<file path="config.mk">
export PLATFORM = asap7
export DESIGN_NAME = foreign_prefix_seq
export DESIGN_NICKNAME = d
export VERILOG_FILES = /design/src/rtl/foreign_pkg.sv /design/src/rtl/foreign_prefix_classify.sv /design/src/rtl/foreign_prefix_seq.sv
export SDC_FILE = /design/constraint.sdc
export NUM_CORES = 1
export LEC_CHECK = 0
export BUFFER_PORTS_ARGS = -buffer_cell BUFx2_ASAP7_75t_R
export CAP_MARGIN = 20
export CORE_MARGIN = 1
export CORE_UTILIZATION = 45
export CORNER = TC
export DETAILED_ROUTE_END_ITERATION = 8
export GPL_TIMING_DRIVEN = 0
export PLACE_DENSITY = 0.7
export SETUP_SLACK_MARGIN = 15.0
export SYNTH_ARGS = -nofsm -noshare
export SYNTH_HDL_FRONTEND = slang
export SYNTH_SLANG_ARGS = --single-unit
</file>
<file path="constraint.sdc">
# times in ps, capacitances in fF
create_clock -name clk -period 420 [get_ports clk]
set_input_delay 42 -clock clk [delete_from_list [all_inputs] [get_ports clk]]
set_output_delay 42 -clock clk [all_outputs]
set_load 0.5 [all_outputs]
</file>
<file path="src/rtl/foreign_pkg.sv">
// Shared types and byte constants for the foreign (x86) prefix sequencer.
// Holds the state encoding, prefix/escape byte values and desc_mask field layout.
package foreign_pkg;

    typedef enum logic [1:0] {
        S_PFX  = 2'd0,
        S_ESC1 = 2'd1,
        S_ESC2 = 2'd2,
        S_OUT  = 2'd3
    } state_t;

    localparam logic [7:0] P_OPSZ  = 8'h66;
    localparam logic [7:0] P_REPNE = 8'hF2;
    localparam logic [7:0] P_REP   = 8'hF3;
    localparam logic [7:0] ESC0F   = 8'h0F;
    localparam logic [7:0] ESC38   = 8'h38;
    localparam logic [7:0] ESC3A   = 8'h3A;
    localparam logic [7:0] P_ES    = 8'h26;
    localparam logic [7:0] P_CS    = 8'h2E;
    localparam logic [7:0] P_SS    = 8'h36;
    localparam logic [7:0] P_DS    = 8'h3E;
    localparam logic [7:0] P_FS    = 8'h64;
    localparam logic [7:0] P_GS    = 8'h65;
    localparam logic [7:0] P_ASZ   = 8'h67;
    localparam logic [7:0] P_LOCK  = 8'hF0;

    localparam logic [1:0] OPSZ_66  = 2'b01;
    localparam logic [1:0] OPSZ_F2  = 2'b10;
    localparam logic [1:0] OPSZ_F3  = 2'b11;
    localparam logic [1:0] MAP_0F   = 2'b01;
    localparam logic [1:0] MAP_0F38 = 2'b10;
    localparam logic [1:0] MAP_0F3A = 2'b11;

    localparam int unsigned REX_LSB  = 12;
    localparam int unsigned OPSZ_LSB = 10;
    localparam int unsigned MAP_LSB  = 8;

    localparam logic [15:0] REX_FIELD  = 16'hF000;
    localparam logic [15:0] OPSZ_FIELD = 16'h0C00;
    localparam logic [15:0] MAP_FIELD  = 16'h0300;

    localparam int unsigned MAX_LEN_DEFAULT = 15;

    function automatic logic [15:0] place2(input logic [1:0] code, input int unsigned lsb);
        return 16'(code) << lsb;
    endfunction

endpackage

</file>
<file path="src/rtl/foreign_prefix_classify.sv">
// Combinational byte classifier: decides how one byte updates the prefix mask
// at the current escape level and whether it ends the instruction.
module foreign_prefix_classify
    import foreign_pkg::*;
(
    input  logic [7:0]  byte_in,
    input  logic [1:0]  level,
    input  logic        is64,
    output logic [15:0] upd_mask,
    output logic [15:0] upd_val,
    output logic        is_legacy,
    output logic        is_rex,
    output logic        is_escape,
    output logic        is_terminal
);

    logic [1:0] opsz_code;

    always_comb begin
        opsz_code = OPSZ_F3;
        if (byte_in == P_OPSZ)
            opsz_code = OPSZ_66;
        else if (byte_in == P_REPNE)
            opsz_code = OPSZ_F2;
    end

    always_comb begin
        upd_mask    = '0;
        upd_val     = '0;
        is_legacy   = 1'b0;
        is_rex      = 1'b0;
        is_escape   = 1'b0;
        is_terminal = 1'b0;
        case (level)
            2'd0: begin
                // Any legacy prefix kills a preceding REX, so they all touch REX_FIELD.
                if (byte_in inside {P_OPSZ, P_REPNE, P_REP}) begin
                    is_legacy = 1'b1;
                    upd_mask  = REX_FIELD | OPSZ_FIELD;
                    upd_val   = place2(opsz_code, OPSZ_LSB);
                end else if (byte_in inside {P_ES, P_CS, P_SS, P_DS, P_FS, P_GS, P_ASZ, P_LOCK}) begin
                    is_legacy = 1'b1;
                    upd_mask  = REX_FIELD;
                end else if (is64 && byte_in[7:4] == 4'h4) begin
                    is_rex   = 1'b1;
                    upd_mask = REX_FIELD;
                    upd_val  = 16'(byte_in[3:0]) << REX_LSB;
                end else if (byte_in == ESC0F) begin
                    is_escape = 1'b1;
                    upd_mask  = MAP_FIELD;
                    upd_val   = place2(MAP_0F, MAP_LSB);
                end else begin
                    is_terminal = 1'b1;
                end
            end
            2'd1: begin
                if (byte_in == ESC38) begin
                    is_escape = 1'b1;
                    upd_mask  = MAP_FIELD;
                    upd_val   = place2(MAP_0F38, MAP_LSB);
                end else if (byte_in == ESC3A) begin
                    is_escape = 1'b1;
                    upd_mask  = MAP_FIELD;
                    upd_val   = place2(MAP_0F3A, MAP_LSB);
                end else begin
                    is_terminal = 1'b1;
                end
            end
            default: is_terminal = 1'b1;
        endcase
    end

endmodule

</file>
<file path="src/rtl/foreign_prefix_seq.sv">
// Byte-serial x86 prefix/escape sequencer: accumulates the prefix mask and
// length, then holds a descriptor for the decode stage via valid/ready.
module foreign_prefix_seq
    import foreign_pkg::*;
#(
    parameter int unsigned MAX_LEN = MAX_LEN_DEFAULT
) (
    input  logic        clk,
    input  logic        rst,
    input  logic        is64,
    input  logic        byte_valid,
    input  logic [7:0]  byte_in,
    output logic        byte_ready,
    input  logic        flush,
    output logic        desc_valid,
    input  logic        desc_ready,
    output logic [15:0] desc_mask,
    output logic [7:0]  desc_opcode,
    output logic [3:0]  desc_len,
    output logic        desc_err
);

    localparam logic [3:0] LEN_LIMIT = 4'(MAX_LEN);

    state_t      state;
    logic [15:0] mask_acc;
    logic [3:0]  len_acc;

    logic [1:0]  level;
    logic [15:0] upd_mask;
    logic [15:0] upd_val;
    logic        is_legacy;
    logic        is_rex;
    logic        is_escape;
    logic        is_terminal;

    logic [15:0] new_mask;
    logic [3:0]  new_len;
    logic        overlen;

    assign level      = 2'(state);
    assign byte_ready = rst & ~flush & (state != S_OUT);

    foreign_prefix_classify u_classify (
        .byte_in     (byte_in),
        .level       (level),
        .is64        (is64),
        .upd_mask    (upd_mask),
        .upd_val     (upd_val),
        .is_legacy   (is_legacy),
        .is_rex      (is_rex),
        .is_escape   (is_escape),
        .is_terminal (is_terminal)
    );

    assign new_mask = (mask_acc & ~upd_mask) | (upd_val & upd_mask);
    assign new_len  = len_acc + 4'd1;
    // Field updates of the forced byte still land in the mask.
    assign overlen  = (new_len == LEN_LIMIT) && !is_terminal;

    always_ff @(posedge clk) begin
        if (!rst) begin
            state       <= S_PFX;
            mask_acc    <= '0;
            len_acc     <= '0;
            desc_valid  <= 1'b0;
            desc_mask   <= '0;
            desc_opcode <= '0;
            desc_len    <= '0;
            desc_err    <= 1'b0;
        end else if (flush) begin
            state       <= S_PFX;
            mask_acc    <= '0;
            len_acc     <= '0;
            desc_valid  <= 1'b0;
            desc_mask   <= '0;
            desc_opcode <= '0;
            desc_len    <= '0;
            desc_err    <= 1'b0;
        end else if (state == S_OUT) begin
            if (desc_ready) begin
                state       <= S_PFX;
                mask_acc    <= '0;
                len_acc     <= '0;
                desc_valid  <= 1'b0;
                desc_mask   <= '0;
                desc_opcode <= '0;
                desc_len    <= '0;
                desc_err    <= 1'b0;
            end
        end else if (byte_valid) begin
            mask_acc <= new_mask;
            len_acc  <= new_len;
            if (is_terminal || overlen) begin
                state       <= S_OUT;
                desc_valid  <= 1'b1;
                desc_mask   <= new_mask;
                desc_opcode <= byte_in;
                desc_len    <= new_len;
                desc_err    <= overlen;
            end else if (is_escape) begin
                state <= (state == S_PFX) ? S_ESC1 : S_ESC2;
            end else if (is_legacy || is_rex) begin
                state <= state;
            end
        end
    end

endmodule

</file>
==> flow_metrics.py, run 1 <==
metrics = {
    "floorplan": {
        "start_util": 0.468,
        "io_pins": 45,
        "core_area_um2": 76.5,
        "die_h_um": 10.9,
        "std_cell_rows": 32,
        "die-area_um2": 119,
        "die_w_um": 10.9,
    },
    "cts": {
        "clk_latency_ps": 59,
        "cts_tree": "done",
        "cts_root_buf": "BUFx2",
        "cts_buffers": 5,
        "postCtsSetupBuffers": 0,
        "clk_pin_slew_ps": 50,
        "clock_sinks": 52,
        "clk_path_buf_depth": 2,
        "ctsHtreeMaxLevel": 2,
    },
    "sta": {
        "finalHoldViolCount": 0,
        "timing.final.ws_setup_ps": 85.3,
        "slew_viol_final": 0,
        "holdWs_ps": 4.09,
        "tns_ps": 0,
        "worst_pin_slew_ps": 68.0,
        "rsz0062_at_grt": "false",
        "setup_viol": 0,
        "min_period_ps": 335,
        "fin_worst_skew_ps": 6.32,
        "slew_headroom": 0.787,
        "period_share": 0.797,
        "fmax_mhz": 2990,
    },
    "grt": {
        "grt_use_total": 0.0708,
        "grt-busiest-layer": "M2",
        "grt_pass1_vias": 2453,
        "grt_max_degree": 18,
        "grt_pass1_wl_um": 1130,
        "gr-usage-m3": 0.135,
        "grt.overflow.total": 0,
        "m2_usage": 0.165,
        "use_m4": 0.0236,
    },
    "power_and_ir_drop": {
        "peakVddDrop_uv": 1480,
        "power_density_nw_per_um2": 6150,
        "leakagePower_nw": 38.0,
        "p_total_mw": 0.257,
    },
    "placement": {
        "portBuffers": 44,
        "dp_worst_setup_slack_ps": 79.0,
        "place_congestion": 0.541,
        "dp.final_hpwl_um": 514,
        "dp.cells": 396,
    },
    "finish": {
        "drive_above_1_share": 0.377,
        "fin_nets": 355,
        "area_growth_pct": 16.6,
        "layout_commonest_cell": "BUFx2",
        "insertedDiodeCount": 0,
        "fill_cells": 437,
        "stdcell_count": 406,
        "layout_common_cells": "BUFx2 (61), DFFHQNx1 (52), INVx1 (48), AND2x2 (28), NOR2x1 (21)",
    },
    "yosys": {
        "netlist_area_um2": 35.8,
        "yosys_warnings": 1,
        "synth_xor_area_frac": 0.00895,
        "syn-num-nets": 302,
        "synth.ff_latch_count": 52,
        "yosys.area_share.simple": 0.270,
        "yosysUniqueCellTypes": 26,
        "syn_avg_cell_area_um2": 0.124,
        "synth_fa_ha_area_frac": 0,
        "synth_area_leader_cell": "DFFHQNx1",
        "synth_cells": 288,
        "ys_seq_area_frac": 0.423,
        "synth_comb_area_leader": "simple AND/OR/NAND/NOR gates",
        "synth_compound_area_frac": 0.210,
        "synth_top_area_frac": 0.423,
        "synthTopCellsByArea": "DFFHQNx1 (42%), AND2x2 (6.8%), INVx1 (5.9%)",
    },
    "hold_path": {
        "min_to": "desc_opcode[5]",
        "min_from": "byte_in[5]",
        "min-delay-path-class": "input port to flop",
        "hold_depth": 2,
    },
    "detailed_routing": {
        "vias": 2640,
        "viasPerCell": 6.50,
        "firstDrtPassIters": 2,
        "wirelength_um": 680,
        "drc": 0,
        "drt_iter0_markers": 42,
        "antenna_left": 0,
        "wire_per_inst_um": 1.67,
    },
    "critical_path": {
        "crit_start": "level[0]",
        "cp.required_ps": 465,
        "reg2reg_depth": 7,
        "crit_path_end_kind": "flop",
        "worstPathArrival_ps": 380,
        "r2r-end": "desc_mask[1]",
        "cp-start-kind": "flop",
        "critical_path_class": "flop to flop",
        "r2r-start": "level[0]",
        "path_max_fanout": 10,
        "rrSetupSlack_ps": 85,
    },
    "run_status": {
        "outcome": "finished, final reports clean",
    },
    "run": {
        "maxCapViolCount": 0,
    },
}
[state kept, by name (all words and copies together) (netlist names)]
name / flops
level: 2
desc_len: 4
desc_valid: 1
len_acc: 4
desc_opcode: 8
desc_err: 1
desc_mask: 16
mask_acc: 16
[cell type report]
class	instances	area, µm²	share of cell area
inverters	48	2.10	0.0503
well taps	64	1.87	0.0447
plain buffers	13	1.05	0.0251
clock buffers	6	0.481	0.0115
repair buffers	46	3.35	0.0803
multi-input cells	175	17.5	0.419
flip-flops and latches	52	15.2	0.363
clock inverters	2	0.233	0.00559
[per-layer routing]
| metal | vias up | wire length, µm |
|---|---|---|
| M7 | - | 0 |
| M5 | 0 | 26 |
| M4 | 28 | 59 |
| M3 | 164 | 306 |
| M2 | 1370 | 287 |
| M6 | 0 | 0 |
| M1 | 1078 | - |
[cell families after synthesis]
group / after synthesis
AOI/OAI and AO/OA: 67
xor gates and xnor gates: 2
DFF: 52
buffers and inverters: 61
and+or+nand+nor: 106
[critical path, cell delays in order, from the launching register on]
cell and delay (ps):
DFFHQNx1 81, INVx1 32, AND5x1 64, OA21x2 39, AO21x2 30, BUFx6f 24
NAND2x2 24, OAI22x1 20
[synthesized netlist by cell type, drive strengths merged]
master	count
DFFHQN	52
INV	48
AND2	28
NOR2	21
AND3	20
AO21	18
OA211	14
BUF	13
AO32	11
NAND2	11
OR2	10
OAI22	8
AND5	6
AND4	5
AOI21	5
OA21	5
OAI21	4
OR3	3
AO221	2
OR4	2
XNOR2	1
XOR2	1
[through the flow]
stage                     utilization  area, µm²
after detailed placement        0.534       40.9
after floorplan                     -       35.8
after CTS                       0.546       41.8
after global routing            0.546       41.8
final                           0.546       41.8
after global placement          0.534       40.9
[report_power, final]
part	switching, mW	leakage [nW]	total, mW	internal [mW]
Combinational	0.0199	25.8	0.0356	0.0156
Clock	0.0510	0.784	0.0712	0.0201
Sequential	0.00160	11.5	0.150	0.148
Total	0.0725	38.0	0.257	0.184
[worst max-delay path by stage]
| stage | endpoint | slack, ps | cells after the start |
|---|---|---|---|
| global placement | desc_mask[8] | 79 | 9 |
| detailed placement | desc_mask[8] | 79 | 9 |
| floorplan | desc_mask[8] | 117 | 8 |
| finish | desc_mask[1] | 85 | 7 |
| CTS | byte_ready | 85 | 6 |
| global route | byte_ready | 73 | 6 |
[timing repair]
| action | in CTS | in global routing |
|---|---|---|
| hold buffers | 2 | 0 |
| endpoints found under the hold margin | 2 | 0 |
| resized for setup | 0 | 0 |
Note: power is estimated with default switching activity, not from simulation.
==> inputs of run 2 (changes only) <==
--- a/config.mk
+++ b/config.mk
@@ -5,6 +5,7 @@
 export SDC_FILE = /design/constraint.sdc
 export NUM_CORES = 1
 export LEC_CHECK = 0
+export ABC_AREA = 1
 export BUFFER_PORTS_ARGS = -buffer_cell BUFx2_ASAP7_75t_R
 export CAP_MARGIN = 20
 export CORE_MARGIN = 1
@@ -12,7 +13,7 @@
 export CORNER = TC
 export DETAILED_ROUTE_END_ITERATION = 8
 export GPL_TIMING_DRIVEN = 0
-export PLACE_DENSITY = 0.7
+export PLACE_DENSITY = 0.69
 export SETUP_SLACK_MARGIN = 15.0
 export SYNTH_ARGS = -nofsm -noshare
 export SYNTH_HDL_FRONTEND = slang
==> constraint.sdc (replaced) <==
# times in ps, capacitances in fF
create_clock -name clk -period 340 [get_ports clk]
set_input_delay 34 -clock clk [delete_from_list [all_inputs] [get_ports clk]]
set_output_delay 34 -clock clk [all_outputs]
set_load 0.5 [all_outputs]
==> run 2 against run 1 <==
  * Via count increased by 6.7%
  * Utilization grew 0.14 points
  * Synthesized cell count increased by 26%
  * Fmax up 7.5%
  * Final area grew 27%
  * Hold slack improved by 0.52 ps
  * Sequential power up 24%
  * Clock power up 63%
  * Synthesized area increased by 25%
  * Critical path type unchanged
  * Critical endpoint is now mask_acc[14]
  * Largest cell class unchanged
==> flow_metrics.py, run 2 <==
metrics = {
    "run_status": {
        "outcome": "finished, final reports clean",
    },
    "sta": {
        "period_share": 0.916,
        "min_period_ps": 311,
        "rsz0062_at_grt": "false",
        "tns_ps": 0,
        "slew_headroom": 0.733,
        "slew_viol_final": 0,
        "timing.final.ws_setup_ps": 28.6,
        "finalHoldViolCount": 0,
        "setup_viol": 0,
        "worst_pin_slew_ps": 85.5,
        "fin_worst_skew_ps": 7.40,
        "fmax_mhz": 3210,
    },
    "yosys": {
        "yosys_warnings": 1,
        "synth.most_common_cell": "INVx1",
        "yosysUniqueCellTypes": 29,
        "synth_top_area_frac": 0.337,
        "synthTopCellsByArea": "DFFHQNx1 (34%), NAND2x1 (11%), AOI21x1 (11%)",
        "synth_cells": 364,
        "synth.ff_latch_count": 52,
        "synth-main-ff-cell": "DFFHQNx1",
        "synth_common_cells": "INVx1 (57), NAND2x1 (56), DFFHQNx1 (52)",
        "async_reset_ff_frac": 0,
        "yosys.area_share.simple": 0.375,
        "syn_avg_cell_area_um2": 0.123,
        "syn-num-nets": 378,
        "synth_compound_area_frac": 0.187,
        "synth_xor_area_frac": 0,
        "synth_fa_ha_area_frac": 0,
        "synth_comb_area_leader": "simple AND/OR/NAND/NOR gates",
        "ys_seq_area_frac": 0.337,
        "synth_area_leader_cell": "DFFHQNx1",
        "netlist_area_um2": 44.9,
    },
    "hold_path": {
        "min-delay-path-class": "input port to flop",
        "min_to": "desc_opcode[4]",
        "hold_depth": 4,
        "min_from": "byte_in[4]",
    },
    "grt": {
        "grt_use_total": 0.0637,
        "grt_pass1_vias": 2741,
        "grt_max_degree": 19,
        "grt.overflow.total": 0,
        "grt_pass1_wl_um": 1230,
    },
    "cts": {
        "clock_sinks": 52,
        "clk_pin_slew_ps": 55,
        "ctsHtreeMaxLevel": 2,
        "ctsHoldBuffers": 0,
        "clk_path_buf_depth": 2,
        "cts_tree": "done",
        "clk_latency_ps": 62,
        "cts_root_buf": "BUFx2",
        "cts_buffers": 5,
    },
    "finish": {
        "fill_cells": 545,
        "post-route-util": 0.547,
        "regArea_um2": 15.2,
        "fin_nets": 437,
        "reg.largest.list": "desc_mask: 16 flops, mask_acc: 16 flops, desc_opcode: 8 flops",
        "insertedDiodeCount": 0,
        "area_growth_pct": 17.6,
        "stdcell_count": 496,
        "fin_area_um2": 52.8,
        "multi_input_area_um2": 25.4,
        "layout_common_cells": "INVx1 (56), BUFx2 (56), NAND2x1 (55), DFFHQNx1 (51), NOR2x1 (43)",
        "drive_above_1_share": 0.351,
    },
    "floorplan": {
        "die_w_um": 12.0,
        "die-area_um2": 144,
        "die_h_um": 12.0,
        "start_util": 0.465,
        "std_cell_rows": 36,
        "io_pins": 45,
        "core_area_um2": 96.6,
    },
    "placement": {
        "placed_cell_area_um2": 50.2,
        "dp_worst_setup_slack_ps": -10.5,
        "portBuffers": 43,
        "place_congestion": 0.535,
        "dp.cells": 479,
        "dp.final_hpwl_um": 584,
    },
    "critical_path": {
        "cp.required_ps": 391,
        "cp-start-kind": "flop",
        "critical_path_class": "flop to flop",
        "crit_path_end_kind": "flop",
        "path_max_fanout": 10,
        "rrSetupSlack_ps": 29,
        "r2r-start": "level[0]",
        "reg2reg_depth": 7,
        "r2r-end": "mask_acc[14]",
        "worstPathArrival_ps": 362,
    },
    "power_and_ir_drop": {
        "leakagePower_nw": 47.6,
        "power_density_nw_per_um2": 7020,
        "peakVddDrop_uv": 2710,
    },
    "detailed_routing": {
        "viasPerCell": 5.68,
        "firstDrtPassIters": 2,
        "vias": 2818,
        "antenna_left": 0,
        "drt_iter0_markers": 26,
        "wirelength_um": 746,
        "wire_per_inst_um": 1.50,
        "drc": 0,
    },
    "run": {
        "maxCapViolCount": 0,
    },
}
## run 2: layer usage
metal  wire [µm]  vias to the layer above  GRT usage
M1             -                     1226          -
M2           334                     1459      0.151
M3           345                      104      0.123
M4            44                       29     0.0204
M5            21                        0     0.0157
M6             0                        0          0
M7             0                        -          0
## run 2: final cells by class
type,count,area share
Multi-Input combinational cell,234,0.482
Buffer,15,0.0348
Clock buffer,6,0.0152
Tap cell,72,0.0397
Timing Repair Buffer,52,0.0781
Clock inverter,2,0.00855
Inverter,63,0.0549
Sequential cell,52,0.287
## run 2: logic make-up after synthesis
logic type,after synthesis
flip-flops,52
AND/OR/NAND/NOR,162
AO/OA/AOI/OAI,72
buffers and inverters,78
## run 2: worst max path at each step
stage / startpoint / to / slack [ps]
4_1_cts: level[0] / desc_mask[7] / 9
2_1_floorplan: level[0] / desc_mask[14] / 27
3_5_place_dp: level[0] / desc_mask[10] / -10
6_report: level[0] / mask_acc[14] / 29
5_1_grt: level[0] / desc_len[1] / 19
3_3_place_gp: level[0] / desc_mask[13] / -10
## run 2: report_power, final
group          internal [mW]  switching, mW
Combinational         0.0261         0.0425
Clock                 0.0493         0.0670
Sequential             0.184        0.00204
## run 2: through the flow
stage                     power (mW)  hold slack, ps
after CTS                      0.367            5.14
after floorplan                0.245            51.4
after detailed placement       0.257            54.7
final                          0.371            4.61
after global placement         0.256            55.5
after global routing           0.380            3.61
## run 2: critical path, cell delays in order, from the launching register on
cell,delay (ps)
DFFHQNx2,78
NOR2x2,35
AND2x2,36
NOR2x2,20
BUFx2,44
BUFx2,42
AOI21x1,16
OA21x2,24
## run 2: repair_timing
action,CTS,global route
hold endpoints to repair,0,0
setup endpoints to repair,40,35
setup buffers,4,3
gates resized for setup,3,16
gates cloned,0,2
pin swaps,2,3
